The PDK used here is ASAP7 with modified .lib files: the timing, capacitance and power values were changed, while the .lef, .gds and wire RC files are unchanged. All results below are for the modified .lib, and differ from what the original PDK gives.

**src/rtl/claim_scan_pkg.sv**
```systemverilog
// Shared types for the claim overlap scanner: FSM state encoding and scan mode values.
package claim_scan_pkg;

  typedef enum logic [1:0] {
    IDLE  = 2'd0,
    SCAN  = 2'd1,
    DRAIN = 2'd2,
    DONE  = 2'd3
  } state_e;

  localparam logic MODE_FIND  = 1'b0;
  localparam logic MODE_COUNT = 1'b1;

endpackage

```
**src/rtl/rect_overlap_cmp.sv**
```systemverilog
// Strict area-overlap test of two claims; edges are widened by one bit so right/bottom never wrap.
module rect_overlap_cmp #(
  parameter int COORD_W = 10,
  parameter int SIZE_W  = 5
) (
  input  logic [COORD_W-1:0] left_a,
  input  logic [COORD_W-1:0] top_a,
  input  logic [SIZE_W-1:0]  w_a,
  input  logic [SIZE_W-1:0]  h_a,
  input  logic [COORD_W-1:0] left_b,
  input  logic [COORD_W-1:0] top_b,
  input  logic [SIZE_W-1:0]  w_b,
  input  logic [SIZE_W-1:0]  h_b,
  output logic               overlap
);

  logic [COORD_W:0] l_a_s, r_a_s, t_a_s, b_a_s;
  logic [COORD_W:0] l_b_s, r_b_s, t_b_s, b_b_s;

  // Touching edges and zero-area claims fall out of the strict compares.
  always_comb begin
    l_a_s = {1'b0, left_a};
    t_a_s = {1'b0, top_a};
    l_b_s = {1'b0, left_b};
    t_b_s = {1'b0, top_b};
    r_a_s = l_a_s + (COORD_W+1)'(w_a);
    b_a_s = t_a_s + (COORD_W+1)'(h_a);
    r_b_s = l_b_s + (COORD_W+1)'(w_b);
    b_b_s = t_b_s + (COORD_W+1)'(h_b);
    overlap = !((l_a_s >= r_b_s) || (r_a_s <= l_b_s) ||
                (t_a_s >= b_b_s) || (b_a_s <= t_b_s));
  end

endmodule

```
**src/rtl/claim_overlap_scanner.sv**
```systemverilog
// All-pairs claim overlap scanner: issues (i,j) reads one pair per cycle, compares one cycle later,
// and either reports the first isolated claim (mode 0) or counts overlapping claims (mode 1).
module claim_overlap_scanner
  import claim_scan_pkg::*;
#(
  parameter int N_CLAIMS = 1237,
  parameter int IDX_W    = 11,
  parameter int COORD_W  = 10,
  parameter int SIZE_W   = 5
) (
  input  logic               clk,
  input  logic               rst_n,
  input  logic               start,
  input  logic               mode,
  output logic               busy,
  output logic               done,
  output logic [IDX_W-1:0]   rd_addr_a,
  output logic [IDX_W-1:0]   rd_addr_b,
  input  logic [COORD_W-1:0] rd_left_a,
  input  logic [COORD_W-1:0] rd_top_a,
  input  logic [SIZE_W-1:0]  rd_w_a,
  input  logic [SIZE_W-1:0]  rd_h_a,
  input  logic [COORD_W-1:0] rd_left_b,
  input  logic [COORD_W-1:0] rd_top_b,
  input  logic [SIZE_W-1:0]  rd_w_b,
  input  logic [SIZE_W-1:0]  rd_h_b,
  output logic               found,
  output logic [IDX_W-1:0]   result_idx,
  output logic [IDX_W:0]     result_cnt
);

  localparam logic [IDX_W-1:0] LAST     = IDX_W'(N_CLAIMS - 1);
  localparam logic [IDX_W-1:0] IDX_ZERO = {IDX_W{1'b0}};
  localparam logic [IDX_W-1:0] IDX_ONE  = IDX_W'(1'b1);
  localparam logic [IDX_W:0]   CNT_ONE  = (IDX_W+1)'(1'b1);

  state_e             state_q, state_d;
  logic               mode_q, mode_d;
  logic [IDX_W-1:0]   addr_a_q, addr_a_d, addr_b_q, addr_b_d;
  logic               iss_v_q, iss_v_d;
  logic [IDX_W-1:0]   cmp_i_q, cmp_i_d, cmp_j_q, cmp_j_d;
  logic               cmp_v_q, cmp_v_d;
  logic               row_hit_q, row_hit_d;
  logic               busy_q, busy_d, done_q, done_d, found_q, found_d;
  logic [IDX_W-1:0]   idx_q, idx_d;
  logic [IDX_W:0]     cnt_q, cnt_d;
  logic               pair_ovl_s, hit_s, row_end_s;

  rect_overlap_cmp #(.COORD_W(COORD_W), .SIZE_W(SIZE_W)) u_cmp (
    .left_a (rd_left_a), .top_a (rd_top_a), .w_a (rd_w_a), .h_a (rd_h_a),
    .left_b (rd_left_b), .top_b (rd_top_b), .w_b (rd_w_b), .h_b (rd_h_b),
    .overlap(pair_ovl_s)
  );

  assign hit_s     = cmp_v_q && pair_ovl_s && (cmp_i_q != cmp_j_q);
  assign row_end_s = cmp_v_q && (cmp_j_q == LAST);

  // Issue stage advance, compare-stage redirects (early exit / isolated row) and result updates.
  always_comb begin
    state_d   = state_q;
    mode_d    = mode_q;
    addr_a_d  = addr_a_q;
    addr_b_d  = addr_b_q;
    iss_v_d   = iss_v_q;
    cmp_i_d   = addr_a_q;
    cmp_j_d   = addr_b_q;
    cmp_v_d   = 1'b0;
    row_hit_d = row_hit_q;
    busy_d    = busy_q;
    done_d    = 1'b0;
    found_d   = found_q;
    idx_d     = idx_q;
    cnt_d     = cnt_q;
    case (state_q)
      IDLE, DONE: begin
        if (start) begin
          mode_d    = mode;
          found_d   = 1'b0;
          idx_d     = IDX_ZERO;
          cnt_d     = {(IDX_W+1){1'b0}};
          row_hit_d = 1'b0;
          addr_a_d  = IDX_ZERO;
          addr_b_d  = IDX_ZERO;
          iss_v_d   = 1'b1;
          busy_d    = 1'b1;
          state_d   = SCAN;
        end else begin
          busy_d = 1'b0;
        end
      end
      SCAN, DRAIN: begin
        cmp_v_d = iss_v_q;
        if (iss_v_q && (addr_b_q != LAST)) begin
          addr_b_d = addr_b_q + IDX_ONE;
        end else if (iss_v_q && (addr_a_q != LAST)) begin
          addr_a_d = addr_a_q + IDX_ONE;
          addr_b_d = IDX_ZERO;
        end else if (iss_v_q) begin
          iss_v_d = 1'b0;
          state_d = DRAIN;
        end else begin
          state_d = DONE;
          busy_d  = 1'b0;
          done_d  = 1'b1;
        end
        // Compare-stage decisions override the plain issue advance above.
        if (hit_s && !row_end_s) begin
          cmp_v_d   = 1'b0;
          row_hit_d = 1'b0;
          cnt_d     = (mode_q == MODE_COUNT) ? (cnt_q + CNT_ONE) : cnt_q;
          if (cmp_i_q == LAST) begin
            iss_v_d = 1'b0;
            state_d = DONE;
            busy_d  = 1'b0;
            done_d  = 1'b1;
          end else begin
            addr_a_d = cmp_i_q + IDX_ONE;
            addr_b_d = IDX_ZERO;
            iss_v_d  = 1'b1;
            state_d  = SCAN;
          end
        end else if (row_end_s) begin
          row_hit_d = 1'b0;
          if (hit_s || row_hit_q) begin
            cnt_d = (mode_q == MODE_COUNT) ? (cnt_q + CNT_ONE) : cnt_q;
          end else if (mode_q == MODE_FIND) begin
            found_d = 1'b1;
            idx_d   = cmp_i_q;
            cmp_v_d = 1'b0;
            iss_v_d = 1'b0;
            state_d = DONE;
            busy_d  = 1'b0;
            done_d  = 1'b1;
          end else begin
            cnt_d = cnt_q;
          end
        end else begin
          row_hit_d = row_hit_q | hit_s;
        end
      end
      default: begin
        state_d = IDLE;
        iss_v_d = 1'b0;
        busy_d  = 1'b0;
      end
    endcase
  end

  // State and registered outputs.
  always_ff @(posedge clk or negedge rst_n) begin
    if (!rst_n) begin
      state_q   <= IDLE;
      mode_q    <= MODE_FIND;
      addr_a_q  <= IDX_ZERO;
      addr_b_q  <= IDX_ZERO;
      iss_v_q   <= 1'b0;
      cmp_i_q   <= IDX_ZERO;
      cmp_j_q   <= IDX_ZERO;
      cmp_v_q   <= 1'b0;
      row_hit_q <= 1'b0;
      busy_q    <= 1'b0;
      done_q    <= 1'b0;
      found_q   <= 1'b0;
      idx_q     <= IDX_ZERO;
      cnt_q     <= {(IDX_W+1){1'b0}};
    end else begin
      state_q   <= state_d;
      mode_q    <= mode_d;
      addr_a_q  <= addr_a_d;
      addr_b_q  <= addr_b_d;
      iss_v_q   <= iss_v_d;
      cmp_i_q   <= cmp_i_d;
      cmp_j_q   <= cmp_j_d;
      cmp_v_q   <= cmp_v_d;
      row_hit_q <= row_hit_d;
      busy_q    <= busy_d;
      done_q    <= done_d;
      found_q   <= found_d;
      idx_q     <= idx_d;
      cnt_q     <= cnt_d;
    end
  end

  assign busy       = busy_q;
  assign done       = done_q;
  assign found      = found_q;
  assign result_idx = idx_q;
  assign result_cnt = cnt_q;
  assign rd_addr_a  = addr_a_q;
  assign rd_addr_b  = addr_b_q;

endmodule

```
**config.mk**
```make
export PLATFORM = asap7
export DESIGN_NAME = claim_overlap_scanner
export DESIGN_NICKNAME = d
export VERILOG_FILES = /design/src/rtl/claim_scan_pkg.sv /design/src/rtl/rect_overlap_cmp.sv /design/src/rtl/claim_overlap_scanner.sv
export SDC_FILE = /design/constraint.sdc
export NUM_CORES = 1
export LEC_CHECK = 0
export BC_NLDM_LIB_FILES = /design/modified/asap7sc7p5t_AO_RVT_FF_nldm_211120.lib /design/modified/asap7sc7p5t_INVBUF_RVT_FF_nldm_220122.lib /design/modified/asap7sc7p5t_OA_RVT_FF_nldm_211120.lib /design/modified/asap7sc7p5t_SIMPLE_RVT_FF_nldm_211120.lib /design/modified/asap7sc7p5t_SEQ_RVT_FF_nldm_220123.lib
export BUFFER_PORTS_ARGS = -buffer_cell BUFx3_ASAP7_75t_R
export CAP_MARGIN = 10
export CORE_MARGIN = 0.75
export CORE_UTILIZATION = 59
export CORNER = BC
export DETAILED_ROUTE_END_ITERATION = 7
export PLACE_DENSITY = 0.86
export SKIP_CTS_REPAIR_TIMING = 1
export SLEW_MARGIN = 20
export SYNTH_ARGS = -nofsm -noshare
export SYNTH_HDL_FRONTEND = slang
export SYNTH_SLANG_ARGS = --single-unit
```
**constraint.sdc**
```tcl
# times in ps, capacitances in fF
create_clock -name clk -period 545 [get_ports clk]
set_clock_uncertainty 10 [all_clocks]
set_input_delay 54.5 -clock clk [delete_from_list [all_inputs] [get_ports clk]]
set_output_delay 54.5 -clock clk [all_outputs]
set_load 1 [all_outputs]
```
**asap7_excerpts/config.mk**
```make
# Some lines of asap7/config.mk
# A value set with ?= is a default, which the design's own settings replace.
export DONT_USE_CELLS          = *x1p*_ASAP7* *xp*_ASAP7*
export DONT_USE_CELLS          += SDF* ICG*
export IO_PLACER_H             ?= M4
export IO_PLACER_V             ?= M5
export PLACE_DENSITY ?= 0.60
export MIN_ROUTING_LAYER       ?= M2
export MIN_CLK_ROUTING_LAYER   ?= M4
export MAX_ROUTING_LAYER       ?= M7
```
**asap7_excerpts/tech.lef**
```lef
# Some lines of asap7/lef/asap7_tech_1x_201209.lef
LAYER M2
  TYPE ROUTING ;
  DIRECTION HORIZONTAL ;
  WIDTH 0.018 ;
  PITCH 0.045 0.036 ;
END M2
LAYER M3
  TYPE ROUTING ;
  DIRECTION VERTICAL ;
  PITCH 0.036 ;
  WIDTH 0.018 ;
END M3
LAYER M4
  TYPE ROUTING ;
  DIRECTION HORIZONTAL ;
  PITCH 0.048 ;
  WIDTH 0.024 ;
END M4
LAYER M5
  TYPE ROUTING ;
  DIRECTION VERTICAL ;
  PITCH 0.048 ;
  WIDTH 0.024 ;
END M5
LAYER M6
  TYPE ROUTING ;
  DIRECTION HORIZONTAL ;
  PITCH 0.064 ;
  WIDTH 0.032 ;
END M6
LAYER M7
  TYPE ROUTING ;
  DIRECTION VERTICAL ;
  PITCH 0.064 ;
  WIDTH 0.032 ;
  TYPE ROUTING ;
  DIRECTION VERTICAL ;
END M7
# Some lines of asap7/lef/asap7sc7p5t_28_R_1x_220121a.lef
SITE asap7sc7p5t
  CLASS CORE ;
  SIZE 0.054 BY 0.270 ;
END asap7sc7p5t
```
**asap7_excerpts/setRC.tcl**
```tcl
# Some lines of asap7/setRC.tcl
# Resistance in kohm and capacitance in fF, per um of wire. Final timing uses extracted values instead.
set_layer_rc -layer M2 -resistance 4.62311E-02 -capacitance 1.84542E-01
set_layer_rc -layer M3 -resistance 3.63251E-02 -capacitance 1.53955E-01
set_layer_rc -layer M4 -resistance 2.03083E-02 -capacitance 1.89434E-01
set_layer_rc -layer M5 -resistance 1.93005E-02 -capacitance 1.71593E-01
set_layer_rc -layer M6 -resistance 1.18619E-02 -capacitance 1.76146E-01
set_layer_rc -layer M7 -resistance 1.25311E-02 -capacitance 1.47030E-01
set_wire_rc -signal -resistance 3.23151E-02 -capacitance 1.73323E-01
set_wire_rc -clock -resistance 5.13971E-02 -capacitance 1.44549E-01
```
**asap7_excerpts/modified/cells.lib**
```liberty
/* modified .lib (not the original values) */
/* Excerpt of the modified library that the flow read. It holds, for a selection of cell families,
   the type with the most instances after synthesis of run 1. Some cells of the worst setup path
   after synthesis of run 1 are included. Delay tables are given for some arcs of that path, cut to
   the rows and columns near its slews and loads. Of an arc's conditions, only those that set its
   delay on the path are kept. Further tables are examples, with their first few index points only.
   All files have the units and conditions of the first. Everything else is left out. */
/* /design/modified/asap7sc7p5t_AO_RVT_FF_nldm_211120.lib (modified) */
library (asap7sc7p5t_AO_RVT_FF_nldm_211120) {
  delay_model : table_lookup;
  capacitive_load_unit (1,ff);
  leakage_power_unit : "1pW";
  time_unit : "1ps";
  voltage_unit : "1V";
  input_threshold_pct_fall : 50;
  input_threshold_pct_rise : 50;
  nom_voltage : 0.77;
  output_threshold_pct_fall : 50;
  output_threshold_pct_rise : 50;
  slew_lower_threshold_pct_fall : 10;
  slew_lower_threshold_pct_rise : 10;
  slew_upper_threshold_pct_fall : 90;
  slew_upper_threshold_pct_rise : 90;
  lu_table_template (delay_template_7x7_x1) {
    variable_1 : input_net_transition;
    variable_2 : total_output_net_capacitance;
  }
  power_lut_template (power_template_7x7_x1) {
    variable_1 : input_transition_time;
    variable_2 : total_output_net_capacitance;
  }
  cell (AO21x1_ASAP7_75t_R) {
    area : 0.08748;
    leakage_power () {
      value : 78.7345;
    }
    pin (Y) {
      direction : output;
      function : "(A1 * A2) + (B)";
      internal_power () {
        related_pin : "B";
        when : "(!A1 * !A2)";
        rise_power (power_template_7x7_x1) {
          index_1 ("5, 10, 20");
          index_2 ("0.72, 1.44, 2.88");
          values ( \
            "0.142002, 0.148682, 0.154476", \
            "0.135183, 0.140681, 0.146677", \
            "0.131191, 0.136174, 0.142507" \
          );
        }
      }
    }
    pin (A1) {
      direction : input;
      capacitance : 0.613808;
      rise_capacitance : 0.613808;
      fall_capacitance : 0.605481;
    }
    pin (A2) {
      direction : input;
      capacitance : 0.627831;
      rise_capacitance : 0.627831;
      fall_capacitance : 0.627661;
    }
    pin (B) {
      direction : input;
      capacitance : 0.628118;
      rise_capacitance : 0.62055;
      fall_capacitance : 0.628118;
    }
  }
  cell (AOI21x1_ASAP7_75t_R) {
    area : 0.11664;
    pin (Y) {
      direction : output;
      function : "(!A1 * !B) + (!A2 * !B)";
      timing () {
        related_pin : "B";
        timing_sense : negative_unate;
        timing_type : combinational;
        when : "(A1 * !A2)";
        cell_rise (delay_template_7x7_x1) {
          index_1 ("20, 40, 80");
          index_2 ("0.72, 1.44");
          values ( \
            "16.5942, 20.0893", \
            "21.2463, 25.8403", \
            "27.5921, 33.3897" \
          );
        }
      }
    }
    pin (A1) {
      direction : input;
      capacitance : 1.22739;
      rise_capacitance : 1.21105;
      fall_capacitance : 1.22739;
    }
    pin (A2) {
      direction : input;
      capacitance : 1.07887;
      rise_capacitance : 1.07795;
      fall_capacitance : 1.07887;
    }
    pin (B) {
      direction : input;
      capacitance : 1.2292;
      rise_capacitance : 1.2292;
      fall_capacitance : 1.22674;
    }
  }
}
/* /design/modified/asap7sc7p5t_INVBUF_RVT_FF_nldm_220122.lib (modified) */
library (asap7sc7p5t_INVBUF_RVT_FF_nldm_211120) {
  lu_table_template (delay_template_7x7_x1) {
    variable_1 : input_net_transition;
    variable_2 : total_output_net_capacitance;
  }
  cell (BUFx2_ASAP7_75t_R) {
    area : 0.0729;
    leakage_power () {
      value : 53.9267;
    }
    pin (Y) {
      direction : output;
      function : "A";
    }
    pin (A) {
      direction : input;
      capacitance : 0.577042;
      rise_capacitance : 0.577042;
      fall_capacitance : 0.576706;
    }
  }
  cell (BUFx6f_ASAP7_75t_R) {
    area : 0.1458;
    pin (Y) {
      direction : output;
      function : "A";
      timing () {
        related_pin : "A";
        timing_sense : positive_unate;
        timing_type : combinational;
        cell_fall (delay_template_7x7_x1) {
          index_1 ("10, 20");
          index_2 ("5.76, 11.52");
          values ( \
            "20.6781, 24.4881", \
            "24.9569, 28.6971" \
          );
        }
      }
    }
    pin (A) {
      direction : input;
      capacitance : 1.33316;
      rise_capacitance : 1.33316;
      fall_capacitance : 1.32962;
    }
  }
  cell (INVx1_ASAP7_75t_R) {
    area : 0.04374;
    leakage_power () {
      value : 25.1145;
    }
    pin (Y) {
      direction : output;
      function : "!A";
      timing () {
        related_pin : "A";
        timing_sense : negative_unate;
        timing_type : combinational;
        cell_rise (delay_template_7x7_x1) {
          index_1 ("5, 10");
          index_2 ("0.72, 1.44");
          values ( \
            "8.7517, 12.0794", \
            "11.2422, 14.9131" \
          );
        }
      }
    }
    pin (A) {
      direction : input;
      capacitance : 0.683716;
      rise_capacitance : 0.683678;
      fall_capacitance : 0.683716;
    }
  }
}
/* /design/modified/asap7sc7p5t_OA_RVT_FF_nldm_211120.lib (modified) */
library (asap7sc7p5t_OA_RVT_FF_nldm_211120) {
  lu_table_template (delay_template_7x7_x1) {
    variable_1 : input_net_transition;
    variable_2 : total_output_net_capacitance;
  }
  cell (OA211x2_ASAP7_75t_R) {
    area : 0.11664;
    pin (Y) {
      direction : output;
      function : "(A1 * B * C) + (A2 * B * C)";
      timing () {
        related_pin : "C";
        timing_sense : positive_unate;
        timing_type : combinational;
        when : "(A1 * !A2 * B)";
        cell_rise (delay_template_7x7_x1) {
          index_1 ("20, 40");
          index_2 ("1.44, 2.88");
          values ( \
            "25.8954, 29.2198", \
            "28.3414, 31.735" \
          );
        }
      }
    }
    pin (A1) {
      direction : input;
      capacitance : 0.541166;
      rise_capacitance : 0.536639;
      fall_capacitance : 0.541166;
    }
    pin (A2) {
      direction : input;
      capacitance : 0.570419;
      rise_capacitance : 0.570067;
      fall_capacitance : 0.570419;
    }
    pin (B) {
      direction : input;
      capacitance : 0.437017;
      rise_capacitance : 0.437017;
      fall_capacitance : 0.430291;
    }
    pin (C) {
      direction : input;
      capacitance : 0.447261;
      rise_capacitance : 0.447261;
      fall_capacitance : 0.439142;
    }
  }
  cell (OAI21x1_ASAP7_75t_R) {
    area : 0.11664;
    leakage_power () {
      value : 62.2707;
    }
    pin (Y) {
      direction : output;
      function : "(!A1 * !A2) + (!B)";
    }
    pin (A1) {
      direction : input;
      capacitance : 1.23921;
      rise_capacitance : 1.23921;
      fall_capacitance : 1.22492;
    }
    pin (A2) {
      direction : input;
      capacitance : 1.07892;
      rise_capacitance : 1.07761;
      fall_capacitance : 1.07892;
    }
    pin (B) {
      direction : input;
      capacitance : 1.37889;
      rise_capacitance : 1.37827;
      fall_capacitance : 1.37889;
    }
  }
}
/* /design/modified/asap7sc7p5t_SIMPLE_RVT_FF_nldm_211120.lib (modified) */
library (asap7sc7p5t_SIMPLE_RVT_FF_nldm_250407) {
  lu_table_template (delay_template_7x7) {
    variable_1 : input_net_transition;
    variable_2 : total_output_net_capacitance;
  }
  power_lut_template (power_template_7x7) {
    variable_1 : input_transition_time;
    variable_2 : total_output_net_capacitance;
  }
  cell (AND2x2_ASAP7_75t_R) {
    area : 0.08748;
    cell_leakage_power : 103.27;
    leakage_power () {
      value : 103.27;
    }
    pin (Y) {
      direction : output;
      function : "(A * B)";
      timing () {
        related_pin : "B";
        timing_sense : positive_unate;
        timing_type : combinational;
        cell_rise (delay_template_7x7) {
          index_1 ("20, 40, 80");
          index_2 ("1.44, 2.88, 5.76");
          values ( \
            "25.2099, 28.5838, 34.459", \
            "29.97, 33.4121, 39.3556", \
            "36.1624, 39.6676, 45.6558" \
          );
        }
      }
    }
    pin (A) {
      direction : input;
      capacitance : 0.51463;
      rise_capacitance : 0.51463;
      fall_capacitance : 0.504355;
    }
    pin (B) {
      direction : input;
      capacitance : 0.52508;
      rise_capacitance : 0.524286;
      fall_capacitance : 0.52508;
    }
  }
  cell (FAx1_ASAP7_75t_R) {
    area : 0.20412;
    pin (CON) {
      direction : output;
      function : "(!A * !B) + (!A * !CI) + (!B * !CI)";
    }
    pin (SN) {
      direction : output;
      function : "(A * B * !CI) + (A * !B * CI) + (!A * B * CI) + (!A * !B * !CI)";
      timing () {
        related_pin : "CI";
        timing_sense : non_unate;
        timing_type : combinational;
        cell_fall (delay_template_7x7) {
          index_1 ("5, 10, 20");
          index_2 ("0.72, 1.44, 2.88");
          values ( \
            "23.6262, 31.8463, 48.0618", \
            "24.8742, 33.141, 49.4124", \
            "27.4735, 35.8244, 52.1626" \
          );
        }
      }
    }
    pin (A) {
      direction : input;
      capacitance : 1.79809;
      rise_capacitance : 1.79809;
      fall_capacitance : 1.79643;
    }
    pin (B) {
      direction : input;
      capacitance : 1.97294;
      rise_capacitance : 1.97006;
      fall_capacitance : 1.97294;
    }
    pin (CI) {
      direction : input;
      capacitance : 1.45314;
      rise_capacitance : 1.45116;
      fall_capacitance : 1.45314;
    }
  }
  cell (MAJx2_ASAP7_75t_R) {
    area : 0.13122;
    cell_leakage_power : 137.678;
    leakage_power () {
      value : 137.678;
    }
    pin (Y) {
      direction : output;
      function : "(A * B) + (A * C) + (B * C)";
    }
    pin (A) {
      direction : input;
      capacitance : 0.580878;
      rise_capacitance : 0.580878;
      fall_capacitance : 0.580609;
    }
    pin (B) {
      direction : input;
      capacitance : 1.10062;
      rise_capacitance : 1.09089;
      fall_capacitance : 1.10062;
    }
    pin (C) {
      direction : input;
      capacitance : 0.947813;
      rise_capacitance : 0.945569;
      fall_capacitance : 0.947813;
    }
  }
  cell (NAND2x1_ASAP7_75t_R) {
    area : 0.08748;
    cell_leakage_power : 48.195;
    leakage_power () {
      value : 48.195;
    }
    pin (Y) {
      direction : output;
      function : "(!A) + (!B)";
      timing () {
        related_pin : "A";
        timing_sense : negative_unate;
        timing_type : combinational;
        cell_rise (delay_template_7x7) {
          index_1 ("5, 10, 20");
          index_2 ("0.72, 1.44");
          values ( \
            "12.563, 15.8067", \
            "15.2182, 18.4813", \
            "19.9168, 23.7993" \
          );
        }
      }
    }
    pin (A) {
      direction : input;
      capacitance : 1.26241;
      rise_capacitance : 1.26241;
      fall_capacitance : 1.22301;
    }
    pin (B) {
      direction : input;
      capacitance : 1.26424;
      rise_capacitance : 1.26236;
      fall_capacitance : 1.26424;
    }
  }
  cell (NOR2x1_ASAP7_75t_R) {
    area : 0.08748;
    cell_leakage_power : 25.6888;
    leakage_power () {
      value : 25.6888;
    }
    pin (Y) {
      direction : output;
      function : "(!A * !B)";
      timing () {
        related_pin : "A";
        timing_sense : negative_unate;
        timing_type : combinational;
        cell_rise (delay_template_7x7) {
          index_1 ("5, 10");
          index_2 ("0.72, 1.44, 2.88");
          values ( \
            "6.79579, 8.68784, 12.3885", \
            "8.01646, 9.9689, 13.688" \
          );
        }
      }
    }
    pin (A) {
      direction : input;
      capacitance : 1.23107;
      rise_capacitance : 1.18961;
      fall_capacitance : 1.23107;
    }
    pin (B) {
      direction : input;
      capacitance : 1.24773;
      rise_capacitance : 1.24773;
      fall_capacitance : 1.24552;
    }
  }
  cell (OR3x1_ASAP7_75t_R) {
    area : 0.08748;
    cell_leakage_power : 86.64;
    leakage_power () {
      value : 86.64;
    }
    pin (Y) {
      direction : output;
      function : "(A) + (B) + (C)";
    }
    pin (A) {
      direction : input;
      capacitance : 0.692917;
      rise_capacitance : 0.692917;
      fall_capacitance : 0.691615;
    }
    pin (B) {
      direction : input;
      capacitance : 0.649978;
      rise_capacitance : 0.637548;
      fall_capacitance : 0.649978;
    }
    pin (C) {
      direction : input;
      capacitance : 0.685044;
      rise_capacitance : 0.671153;
      fall_capacitance : 0.685044;
    }
  }
  cell (OR4x1_ASAP7_75t_R) {
    area : 0.10206;
    pin (Y) {
      direction : output;
      function : "(A) + (B) + (C) + (D)";
      timing () {
        related_pin : "B";
        timing_sense : positive_unate;
        timing_type : combinational;
        cell_fall (delay_template_7x7) {
          index_1 ("40, 80");
          index_2 ("0.72, 1.44, 2.88");
          values ( \
            "27.6085, 30.2904, 34.5874", \
            "33.0798, 35.8161, 40.2205" \
          );
        }
      }
    }
    pin (A) {
      direction : input;
      capacitance : 0.696346;
      rise_capacitance : 0.696346;
      fall_capacitance : 0.694703;
    }
    pin (B) {
      direction : input;
      capacitance : 0.650464;
      rise_capacitance : 0.638273;
      fall_capacitance : 0.650464;
    }
    pin (C) {
      direction : input;
      capacitance : 0.649074;
      rise_capacitance : 0.635646;
      fall_capacitance : 0.649074;
    }
    pin (D) {
      direction : input;
      capacitance : 0.66827;
      rise_capacitance : 0.65367;
      fall_capacitance : 0.66827;
    }
  }
  cell (TIEHIx1_ASAP7_75t_R) {
    area : 0.04374;
    cell_leakage_power : 0.769713;
    leakage_power () {
      value : 0.769713;
    }
    pin (H) {
      direction : output;
      function : "1";
    }
  }
  cell (XNOR2x2_ASAP7_75t_R) {
    area : 0.16038;
    cell_leakage_power : 151.278;
    leakage_power () {
      value : 151.278;
    }
    pin (Y) {
      direction : output;
      function : "(A * B) + (!A * !B)";
      timing () {
        related_pin : "A";
        timing_sense : non_unate;
        timing_type : combinational;
        cell_rise (delay_template_7x7) {
          index_1 ("5, 10");
          index_2 ("1.44, 2.88");
          values ( \
            "24.0529, 26.6831", \
            "25.3932, 28.0297" \
          );
        }
      }
      internal_power () {
        related_pin : "B";
        rise_power (power_template_7x7) {
          index_1 ("5, 10, 20");
          index_2 ("1.44, 2.88");
          values ( \
            "1.37095, 1.39258", \
            "1.35785, 1.37819", \
            "1.34991, 1.37066" \
          );
        }
      }
    }
    pin (A) {
      direction : input;
      capacitance : 1.11471;
      rise_capacitance : 1.1081;
      fall_capacitance : 1.11471;
    }
    pin (B) {
      direction : input;
      capacitance : 1.04477;
      rise_capacitance : 1.04477;
      fall_capacitance : 0.945764;
    }
  }
}
/* /design/modified/asap7sc7p5t_SEQ_RVT_FF_nldm_220123.lib (modified) */
library (asap7sc7p5t_SEQ_RVT_FF_nldm_220123) {
  lu_table_template (delay_template_7x7) {
    variable_1 : input_net_transition;
    variable_2 : total_output_net_capacitance;
  }
  power_lut_template (passive_power_template_7x1) {
    variable_1 : input_transition_time;
  }
  cell (DFFASRHQNx1_ASAP7_75t_R) {
    area : 0.37908;
    leakage_power () {
      value : 179.231;
    }
    pin (QN) {
      direction : output;
      function : "IQN";
      timing () {
        related_pin : "CLK";
        timing_sense : non_unate;
        timing_type : rising_edge;
        cell_rise (delay_template_7x7) {
          index_1 ("5, 10, 20");
          index_2 ("0.72, 1.44, 2.88");
          values ( \
            "33.2495, 36.4282, 41.6749", \
            "34.6131, 37.8009, 43.0501", \
            "37.0501, 40.2383, 45.487" \
          );
        }
      }
    }
    pin (CLK) {
      direction : input;
      capacitance : 0.578625;
      rise_capacitance : 0.578625;
      fall_capacitance : 0.578402;
      internal_power () {
        when : "(!D * !RESETN * !SETN * !QN)";
        rise_power (passive_power_template_7x1) {
          index_1 ("5, 10, 20");
          values ( \
            "0.50844, 0.501083, 0.493957" \
          );
        }
      }
    }
    pin (D) {
      direction : input;
      capacitance : 0.716943;
      rise_capacitance : 0.716943;
      fall_capacitance : 0.713588;
    }
    pin (RESETN) {
      direction : input;
      capacitance : 0.923345;
      rise_capacitance : 0.923345;
      fall_capacitance : 0.920348;
    }
    pin (SETN) {
      direction : input;
      capacitance : 1.33913;
      rise_capacitance : 1.33643;
      fall_capacitance : 1.33913;
    }
    ff (IQN,IQNN) {
      clear : "!SETN";
      clocked_on : "CLK";
      next_state : "!D";
      preset : "!RESETN";
    }
  }
}
```
(results with the modified .lib)
---- Cells and area after synthesis of run 1, for the excerpt's cell types ----
instances and area
  cell type         number  area of all instances (µm²)
  INVx1             114     4.986
  DFFASRHQNx1       76      28.810
  AO21x1            68      5.949
  XNOR2x2           32      5.132
  AND2x2            32      2.799
  BUFx2             32      2.333
  OR3x1             31      2.712
  NOR2x1            25      2.187
  OAI21x1           23      2.683
  OR4x1             19      1.939
  OA211x2           18      2.100
  NAND2x1           15      1.312
  MAJx2             13      1.706
  AOI21x1           12      1.400
  FAx1              9       1.837
  BUFx6f            4       0.583
  TIEHIx1           1       0.044
  other types (26)  244     31.945
  total             768     100.456

---- Slew, load and delay along the worst setup path after synthesis of run 1 ----
No wires, ideal clock.
start of the path
  path type ............................... input port to flip-flop
  input arrival ........................... 54.5 ps
arc by arc
  cell type  arc     transitions  input transition (ps)  load capacitance (fF)  cell delay (ps)  output arrival (ps)
  BUFx2      A->Y    rise->rise   0.0                    6.52                   25.8             80.3
  AND2x2     B->Y    rise->rise   30.6                   2.26                   29.7             110.0
  AND3x1     A->Y    rise->rise   15.4                   0.44                   23.8             133.9
  AO32x1     B2->Y   rise->rise   10.3                   1.33                   29.0             162.9
  BUFx6f     A->Y    rise->rise   20.0                   5.59                   23.3             186.2
  AND3x1     C->Y    rise->rise   12.8                   1.45                   28.1             214.2
  FAx1       CI->SN  rise->fall   19.0                   1.23                   33.1             247.3
  AOI21x1    B->Y    fall->rise   26.0                   1.06                   19.8             267.1
  OA211x2    C->Y    rise->rise   23.6                   1.54                   26.6             293.7
  AND5x2     A->Y    rise->rise   12.3                   5.64                   41.3             335.0
  AOI211x1   A2->Y   rise->fall   33.0                   3.91                   47.9             382.9
  OR4x1      B->Y    fall->fall   68.9                   1.33                   33.9             416.8
  BUFx6f     A->Y    fall->fall   12.9                   7.17                   22.8             439.6
  AO33x2     A2->Y   fall->fall   13.2                   0.60                   42.3             481.9
  AO22x2     B1->Y   fall->fall   13.2                   0.71                   29.0             510.9
end of the path
  arrival ................................. 510.9 ps
  data required time ...................... 529.5 ps
  slack ................................... 18.5 ps

(results with the modified .lib)
==> metrics.csv, run 1 <==
metric,value,unit
syn_area_per_cell,0.131,µm²
final net count,1007,
adder-cell area share of the yosys netlist,3.53,%
Final Power,0.902,mW
final WL,1.97,mm
effective utilization at floorplan,59.6,%
CTS Buf Count,9,
Final setup viols,0,
I/O pin total,112,
fin util,68.3,%
DR WL/cell,1.91,µm
Layout Area Growth over Synthesis,14.7,%
"Hold Vio Cnt, Final",0,
Total GRT Usage,11.5,%
Worst-path clk slew,27,ps
TNS Setup,0,ps
Yosys Warn Count,1,
Fmax,2120,MHz
final worst path period need,473,ps
port bufs,111,
maxcap violations,0,
fill count,910,
M3 Usage GRT,24.8,%
drt pass-1 iters,4,
Die Y,14.5,µm
Worst EP arrival,518,ps
Final WS setup,72.4,ps
largest net degree at the start of global routing,51,
row cnt,48,
DRT iter0 DRCs,216,
top cell type by total area after synthesis,DFFASRHQNx1,
CTS tree,done,
vias per cell,7.48,
ranking of synthesized cells by area,"DFFASRHQNx1, AO21x1, XNOR2x2",
Critical Path RT,590,ps
Die Width,14.5,µm
Hold Crit Class,input pin to async pin,
clock root buffer master,BUFx4,
Antenna Violating Nets Remaining,0,
fin. max-slew vios,0,
Worst Tran Pin Value,183,ps
vias after detailed routing,7738,
worst setup path startpoint,rd_top_a[0],
"Seq/Total Area, Yosys",28.7,%
M4 wire len,232,µm
Mapped Area,100,µm²
status,finished clean,
Max VDD drop,3940,µV
vias in the first global route,7055,
share of the synthesized area in the top cell type,28.7,%
die area,212,µm²
M4 usage,3.56,%
Max-Slew Margin vs Limit,42.7,%
main combinational cell family by area after synthesis,compound AO/OA/AOI/OAI gates,
layer with the highest usage,M2,
worst-skew pair later-pin latency,69,ps
post-synthesis cell count,768,
hpwl dp,1.57,mm
CP endpoint kind,flop,
first-pass GRT wire length,3.22,mm
Overflow after GRT,0,
Leak,58.6,nW
core box area,169,µm²
Compound-Gate Fraction of Synth Area,28.4,%
Setup Crit Path Kind,input pin to flop,
M3 routed WL,1.03,mm
Max Buffers Root-to-Sink,2,
GPL Wtd Cong,0.582,
Critical Path Fanout Max,32,
drt drc,0,
Yosys reg bits,76,
share of cells above drive strength 1,35.4,%
n_diodes,0,
Clock Sinks,76,
final period utilization,86.7,%
cell area power density,7830,nW/µm²
pre-CTS WS,6.82,ps
worst r2r src,cmp_j_q[4],
Critical Path Source Type,input pin,
unique cell type count in the Yosys netlist,43,
RSZ-0062 raised after global routing,no,
M2 wire length,675,µm
xor and xnor area share after synthesis,10.2,%
R2R Setup Slk,134,ps
CTS HTree Levels,3,
Simple-Gate Fraction of Synth Area,20.9,%
M2 track demand over resource,25.4,%
Reg2Reg Depth,10,
==> power by group <==
part           leakage, nW  internal (mW)  switching (mW)
sequential            7.32          0.257          0.0273
combinational         50.5          0.234           0.238
clock                0.721         0.0620          0.0827
==> layer usage <==
layer  share of wire [%]  vias to the layer above
M7                     0                        -
M6                     0                        0
M5                   1.9                        0
M4                    12                       53
M3                    52                      541
M2                    34                     4175
M1                     -                     2969
==> path summary, 6_finish.rpt <==
path                                  endpoint
min in group clk                        mode_q
worst min register to register  result_idx[10]
worst min-delay path             result_cnt[6]
worst max register to register    rd_addr_b[4]
max in group asynchronous           cmp_i_q[2]
worst max-delay path              rd_addr_b[6]
==> cell usage after synthesis <==
cell type	count
AND2x2	32
AND2x4	1
AND3x1	30
AND4x1	19
AND5x1	10
AND5x2	1
AO211x2	4
AO21x1	68
AO221x1	14
AO22x1	23
AO22x2	8
AO31x2	4
AO32x1	7
AO33x2	1
AOI211x1	12
AOI21x1	12
AOI221x1	2
AOI22x1	5
BUFx2	32
BUFx3	4
BUFx6f	4
DFFASRHQNx1	76
FAx1	9
INVx1	114
MAJx2	13
NAND2x1	15
NAND3x1	2
NOR2x1	25
NOR3x1	4
OA211x2	18
OA21x2	16
OA22x2	5
OA31x2	6
OAI21x1	23
OAI22x1	3
OR2x2	23
OR3x1	31
OR3x2	1
OR4x1	19
OR5x1	7
TIEHIx1	1
XNOR2x2	32
XOR2x2	32
==> placed cells by master, fill, tap and decap left out, drive strengths merged, types with 9 or more instances in the layout <==
cell / count
OR3: 32
XOR2: 32
NAND2: 15
BUF: 131
FA: 9
OA21: 16
DFFASRHQN: 76
OR2: 23
OAI21: 23
AOI211: 12
INV: 118
AND5: 11
AND2: 33
NOR2: 25
AO21: 68
AO221: 14
AO22: 31
MAJ: 13
OR4: 19
OA211: 18
AND3: 30
AOI21: 12
XNOR2: 32
TIEHI: 76
AND4: 19
==> critical path, cell delays in order <==
cell and delay (ps):
BUFx3 16, AND2x2 23, FAx1 21, INVx1 17
MAJx2 21, MAJx2 18, FAx1 25, XOR2x2 42
AO22x1 28, AO221x1 28, AO211x2 33, AO21x1 25
AO211x2 34, OA31x2 60, AND4x1 41, AO221x1 25
==> logic make-up after synthesis <==
group | Yosys count
AOI/OAI and AO/OA | 231
buffers and inverters | 154
DFF | 76
other | 1
and+or+nand+nor | 220
xor gates and xnor gates | 64
adders and majority gates | 22
==> per-stage QoR <==
stage / instance area (µm²) / hold WS, ps / instances
6_report: 115 / 7.10 / 1034
3_5_place_dp: 114 / 36.4 / 1018
3_3_place_gp: 114 / 36.1 / 1018
5_1_grt: 115 / 9.29 / 1034
4_1_cts: 115 / -6.35 / 1033
2_1_floorplan: 104 / 29.3 / 843
==> flip-flops by register name, indices dropped and copies added, names as in the netlist <==
name        count
cmp_v_q         1
busy            1
done            1
state_q         2
found           1
iss_v_q         1
result_idx     11
row_hit_q       1
rd_addr_a      11
cmp_j_q        11
result_cnt     12
cmp_i_q        11
rd_addr_b      11
mode_q          1
==> final cells by class <==
type	instances	area, µm²	area share, %
Sequential cell	76	28.8	25.0
Clock inverter	4	0.335	0.291
Clock buffer	11	1.15	0.999
Timing Repair Buffer	120	10.5	9.10
Multi-Input combinational cell	537	63.4	55.0
Tie cell	76	3.32	2.88
Inverter	114	4.99	4.33
Tap cell	96	2.80	2.43
Note: power is estimated with default switching activity, not from simulation.
==> inputs of run 2 (changes only) <==
--- a/config.mk
+++ b/config.mk
@@ -12,7 +12,7 @@
 export CORE_UTILIZATION = 59
 export CORNER = BC
 export DETAILED_ROUTE_END_ITERATION = 7
-export PLACE_DENSITY = 0.86
+export PLACE_DENSITY_LB_ADDON = 0.08
 export SKIP_CTS_REPAIR_TIMING = 1
 export SLEW_MARGIN = 20
 export SYNTH_ARGS = -nofsm -noshare
(results with the modified .lib)
==> metrics.csv, run 2 (synthesis gave the netlist of run 1 again) <==
metric,value,unit
status,finished clean,
Hold Crit Class,input pin to async pin,
Max VDD drop,3520,µV
effective utilization at floorplan,59.6,%
Max Buffers Root-to-Sink,2,
fill count,928,
max reg flops,12,
Max-Slew Margin vs Limit,37.7,%
"commonest non-fill, non-tap cells in the layout","BUFx3, INVx1, DFFASRHQNx1, TIEHIx1, AO21x1",
pre-CTS WS,0.319,ps
critical-path cell list,"BUFx3, NAND2x1, FAx1, MAJx2, MAJx2, INVx1, FAx1, AND5x1, NAND3x1, OA21x2, OA211x2, OAI21x1, OR4x1, AOI211x1, AND4x1, OA31x2, AO21x1",
Critical Path RT,591,ps
RSZ-0062 raised after global routing,no,
DRT iter0 DRCs,251,
clock root buffer master,BUFx4,
drt drc,0,
Power Internal,0.554,mW
Critical Path Fanout Max,10,
crit path buf inv count,2,
cell area power density,7870,nW/µm²
Logic pwr share,53.5,%
M4 wire len,179,µm
port bufs,111,
DR WL/cell,1.97,µm
core box area,169,µm²
final WL,2.04,mm
Sw Share,39.0,%
Worst-path clk slew,26,ps
share of cells above drive strength 1,35.5,%
vias in the first global route,7385,
Antenna Violating Nets Remaining,0,
vias per cell,7.56,
largest net degree at the start of global routing,55,
Setup Crit Path Kind,input pin to flop,
TNS Setup,0,ps
fin. max-slew vios,0,
slowest CP cell,AND4x1,
Die Y,14.5,µm
clock network power share,15.1,%
worst setup path startpoint,rd_top_b[0],
Reg2Reg Depth,11,
"Hold Vio Cnt, Final",0,
final net count,1010,
Overflow after GRT,0,
Worst EP arrival,524,ps
fin util,68.4,%
Worst path depth,17,
CTS tree,done,
maxcap violations,0,
n_diodes,0,
Final setup viols,0,
CTS HTree Levels,3,
worst-skew pair later-pin latency,70,ps
final worst path period need,478,ps
cell family with most CP delay,simple AND/OR/NAND/NOR gates,
row cnt,48,
reg-to-reg endpoint,rd_addr_b[10],
Total GRT Usage,11.9,%
Layout Area Growth over Synthesis,14.9,%
Die Width,14.5,µm
first-pass GRT wire length,3.33,mm
M2 wire length,690,µm
drt pass-1 iters,6,
M3 routed WL,1.10,mm
R2R Setup Slk,146,ps
sequential power share,31.4,%
GPL Wtd Cong,0.580,
Leak,58.7,nW
"commonest non-fill, non-tap cell in the layout",BUFx3,
Critical Path Max Stage Delay,55,ps
hold slack,8.07,ps
final period utilization,87.8,%
hpwl dp,1.62,mm
Switching Power,0.354,mW
Worst Tran Pin Value,199,ps
die area,212,µm²
Final Power,0.908,mW
I/O pin total,112,
vias after detailed routing,7837,
Clock Sinks,76,
Fmax,2090,MHz
Critical Path Source Type,input pin,
CTS Buf Count,9,
Final WS setup,66.6,ps
worst r2r src,cmp_j_q[4],
CP endpoint kind,flop,
==> run 2: changes by cell type in the layout (fill, tap and decap cells not counted), sizes merged <==
cell | before | now
BUF | 131 | 132
INV | 118 | 119
==> run 2: power groups by stage <==
stage / Clock [mW] / Sequential, mW / Combinational, mW
finish: 0.137 / 0.285 / 0.485
global route: 0.144 / 0.286 / 0.505
CTS: 0.137 / 0.284 / 0.483
detailed placement: 0 / 0.292 / 0.483
global placement: 0 / 0.291 / 0.476
floorplan: 0 / 0.285 / 0.417
==> run 2: cell type report <==
type,instances,area [µm²],share of cell area (%)
clock buffer,9,0.919,0.796
clock inverter,5,0.423,0.366
inverter,114,4.99,4.32
multi-input combinational,537,63.4,54.9
sequential,76,28.8,25.0
tap,96,2.80,2.43
tie,76,3.32,2.88
timing repair buffer,123,10.8,9.36
==> run 2: layer usage <==
metal  GRT usage, %  vias up  part of all wire (%)
M7                0        -                     0
M6                0        0                     0
M5             3.35        0                   3.4
M4             2.62       87                   8.8
M3             26.6      494                    54
M2             25.1     4282                    34
M1                -     2974                     -
==> run 2: worst max-delay path by stage <==
stage	endpoint	slack, ps
2_1_floorplan	rd_addr_a[6]	19
3_3_place_gp	state_q[1]	11
3_5_place_dp	state_q[1]	0.3
4_1_cts	state_q[1]	69
5_1_grt	state_q[1]	51
6_report	state_q[1]	67
==> run 2: per-stage QoR <==
step | cell area [µm²] | instances
2_1_floorplan | 104 | 843
3_3_place_gp | 114 | 1021
3_5_place_dp | 114 | 1021
4_1_cts | 115 | 1035
5_1_grt | 115 | 1036
6_report | 115 | 1036
==> inputs of run 3 (changes only) <==
--- a/config.mk
+++ b/config.mk
@@ -11,8 +11,10 @@
 export CORE_MARGIN = 0.75
 export CORE_UTILIZATION = 59
 export CORNER = BC
+export CTS_BUF_LIST = BUFx4_ASAP7_75t_R BUFx8_ASAP7_75t_R BUFx16f_ASAP7_75t_R
 export DETAILED_ROUTE_END_ITERATION = 7
 export PLACE_DENSITY_LB_ADDON = 0.08
+export RECOVER_POWER = 100
 export SKIP_CTS_REPAIR_TIMING = 1
 export SLEW_MARGIN = 20
 export SYNTH_ARGS = -nofsm -noshare
(results with the modified .lib)
==> metrics.csv, run 3 (synthesis gave the netlist of run 1 again) <==
metric,value,unit
status,finished clean,
port bufs,111,
worst r2r src,cmp_j_q[4],
worst setup path startpoint,rd_left_a[4],
Max VDD drop,3500,µV
clock root buffer master,BUFx4,
Antenna Violating Nets Remaining,0,
row cnt,48,
fin. max-slew vios,0,
RSZ-0062 raised after global routing,no,
max reg flops,12,
effective utilization at floorplan,59.6,%
TNS Setup,0,ps
Hold Path Depth,3,
Leak,57.3,nW
Clock Sinks,76,
DR WL/cell,1.97,µm
Die Y,14.5,µm
largest net degree at the start of global routing,55,
sequential power share,31.8,%
Setup Crit Path Kind,input pin to flop,
vias per cell,7.54,
CTS Buf Count,9,
fin util,67.8,%
vias after detailed routing,7807,
"Hold Vio Cnt, Final",0,
Power Internal,0.546,mW
hold slack,12.1,ps
Fmax,1970,MHz
drt drc,0,
share of cells above drive strength 1,34.8,%
maxcap violations,0,
Critical Path RT,590,ps
GPL Wtd Cong,0.580,
Logic pwr share,53.0,%
DRT iter0 DRCs,244,
CP endpoint kind,flop,
first-pass GRT wire length,3.33,mm
CTS HTree Levels,3,
final WL,2.04,mm
R2R Setup Slk,145,ps
area taken by multi-input logic gates,63.1,µm²
Worst EP arrival,552,ps
CTS tree,done,
clock network power share,15.2,%
Switching Power,0.351,mW
final net count,1010,
final worst path period need,506,ps
vias in the first global route,7385,
drt pass-1 iters,6,
cell area power density,7850,nW/µm²
Hold Crit Class,input pin to flop,
Worst Tran Pin Value,260,ps
fill count,967,
I/O pin total,112,
reg-to-reg endpoint,rd_addr_b[10],
"commonest non-fill, non-tap cells in the layout","INVx1, DFFASRHQNx1, TIEHIx1",
hpwl dp,1.62,mm
Final setup viols,0,
Layout Area Growth over Synthesis,13.8,%
Die Width,14.5,µm
Critical Path Fanout Max,13,
Max Buffers Root-to-Sink,2,
Reg2Reg Depth,11,
die area,212,µm²
Max-Slew Margin vs Limit,18.8,%
final period utilization,92.9,%
"commonest non-fill, non-tap cell in the layout",INVx1,
Overflow after GRT,0,
Sw Share,39.1,%
worst setup path endpoint,cmp_v_q,
core box area,169,µm²
Total GRT Usage,11.9,%
worst-skew pair later-pin latency,70,ps
n_diodes,0,
Critical Path Source Type,input pin,
FF+latch area,28.8,µm²
Worst-path clk slew,26,ps
run 3: cell types whose count changed in the layout (fill, tap and decap cells not counted):
cell    change
OR3x1       +1
OR3x2       -1
AO22x1      +5
AND5x1      +1
BUFx3      -55
BUFx2      +55
AO22x2      -5
AND5x2      -1
run 3: worst min-delay path by stage:
stage                from  endpoint  slack [ps]
finish               mode    mode_q          12
global route         mode    mode_q           9
CTS                  mode    mode_q          -6
detailed placement   busy      busy          37
global placement     busy      busy          36
floorplan           rst_n      busy          29
run 3: power by group through the flow:
stage	logic, mW	clock network, mW	registers, mW
global placement	0.476	0	0.291
finish	0.476	0.137	0.285
CTS	0.483	0.137	0.284
floorplan	0.417	0	0.285
global route	0.496	0.144	0.286
detailed placement	0.483	0	0.292
run 3: layer usage:
layer  vias up  part of all wire, %  wire length [µm]  global-route usage [%]
M1        2974                    -                 -                       -
M2        4238                   34               687                    25.1
M3         509                   54              1100                    26.6
M4          86                  9.0               183                    2.62
M5           0                  3.7                75                    3.35
M6           0                    0                 0                       0
M7           -                    0                 0                       0
run 3: per-stage QoR:
step                instances  setup slack, ps  cell area, µm²  total power, mW
floorplan                 843             18.5             104            0.701
global placement         1021             10.9             114            0.768
detailed placement       1021            0.319             114            0.775
CTS                      1035             69.4             115            0.905
global route             1036             25.9             114            0.926
finish                   1036             38.7             114            0.898
run 3: final cells by class:
cell class | count | area share (%)
multi-input combinational | 537 | 55.2
sequential | 76 | 25.2
timing repair buffer | 123 | 8.75
inverter | 114 | 4.36
tie | 76 | 2.91
tap | 96 | 2.45
clock buffer | 9 | 0.803
clock inverter | 5 | 0.370
run 3: critical path, cell delays in order:
cell and delay (ps):
BUFx2 23, XOR2x2 37, AND3x1 25, AO32x1 31
AND3x1 30, FAx1 35, AOI21x1 21, OA211x2 26
AND5x1 55, AOI211x1 61, OR3x1 51, BUFx2 40
NAND2x1 24, AND3x1 31
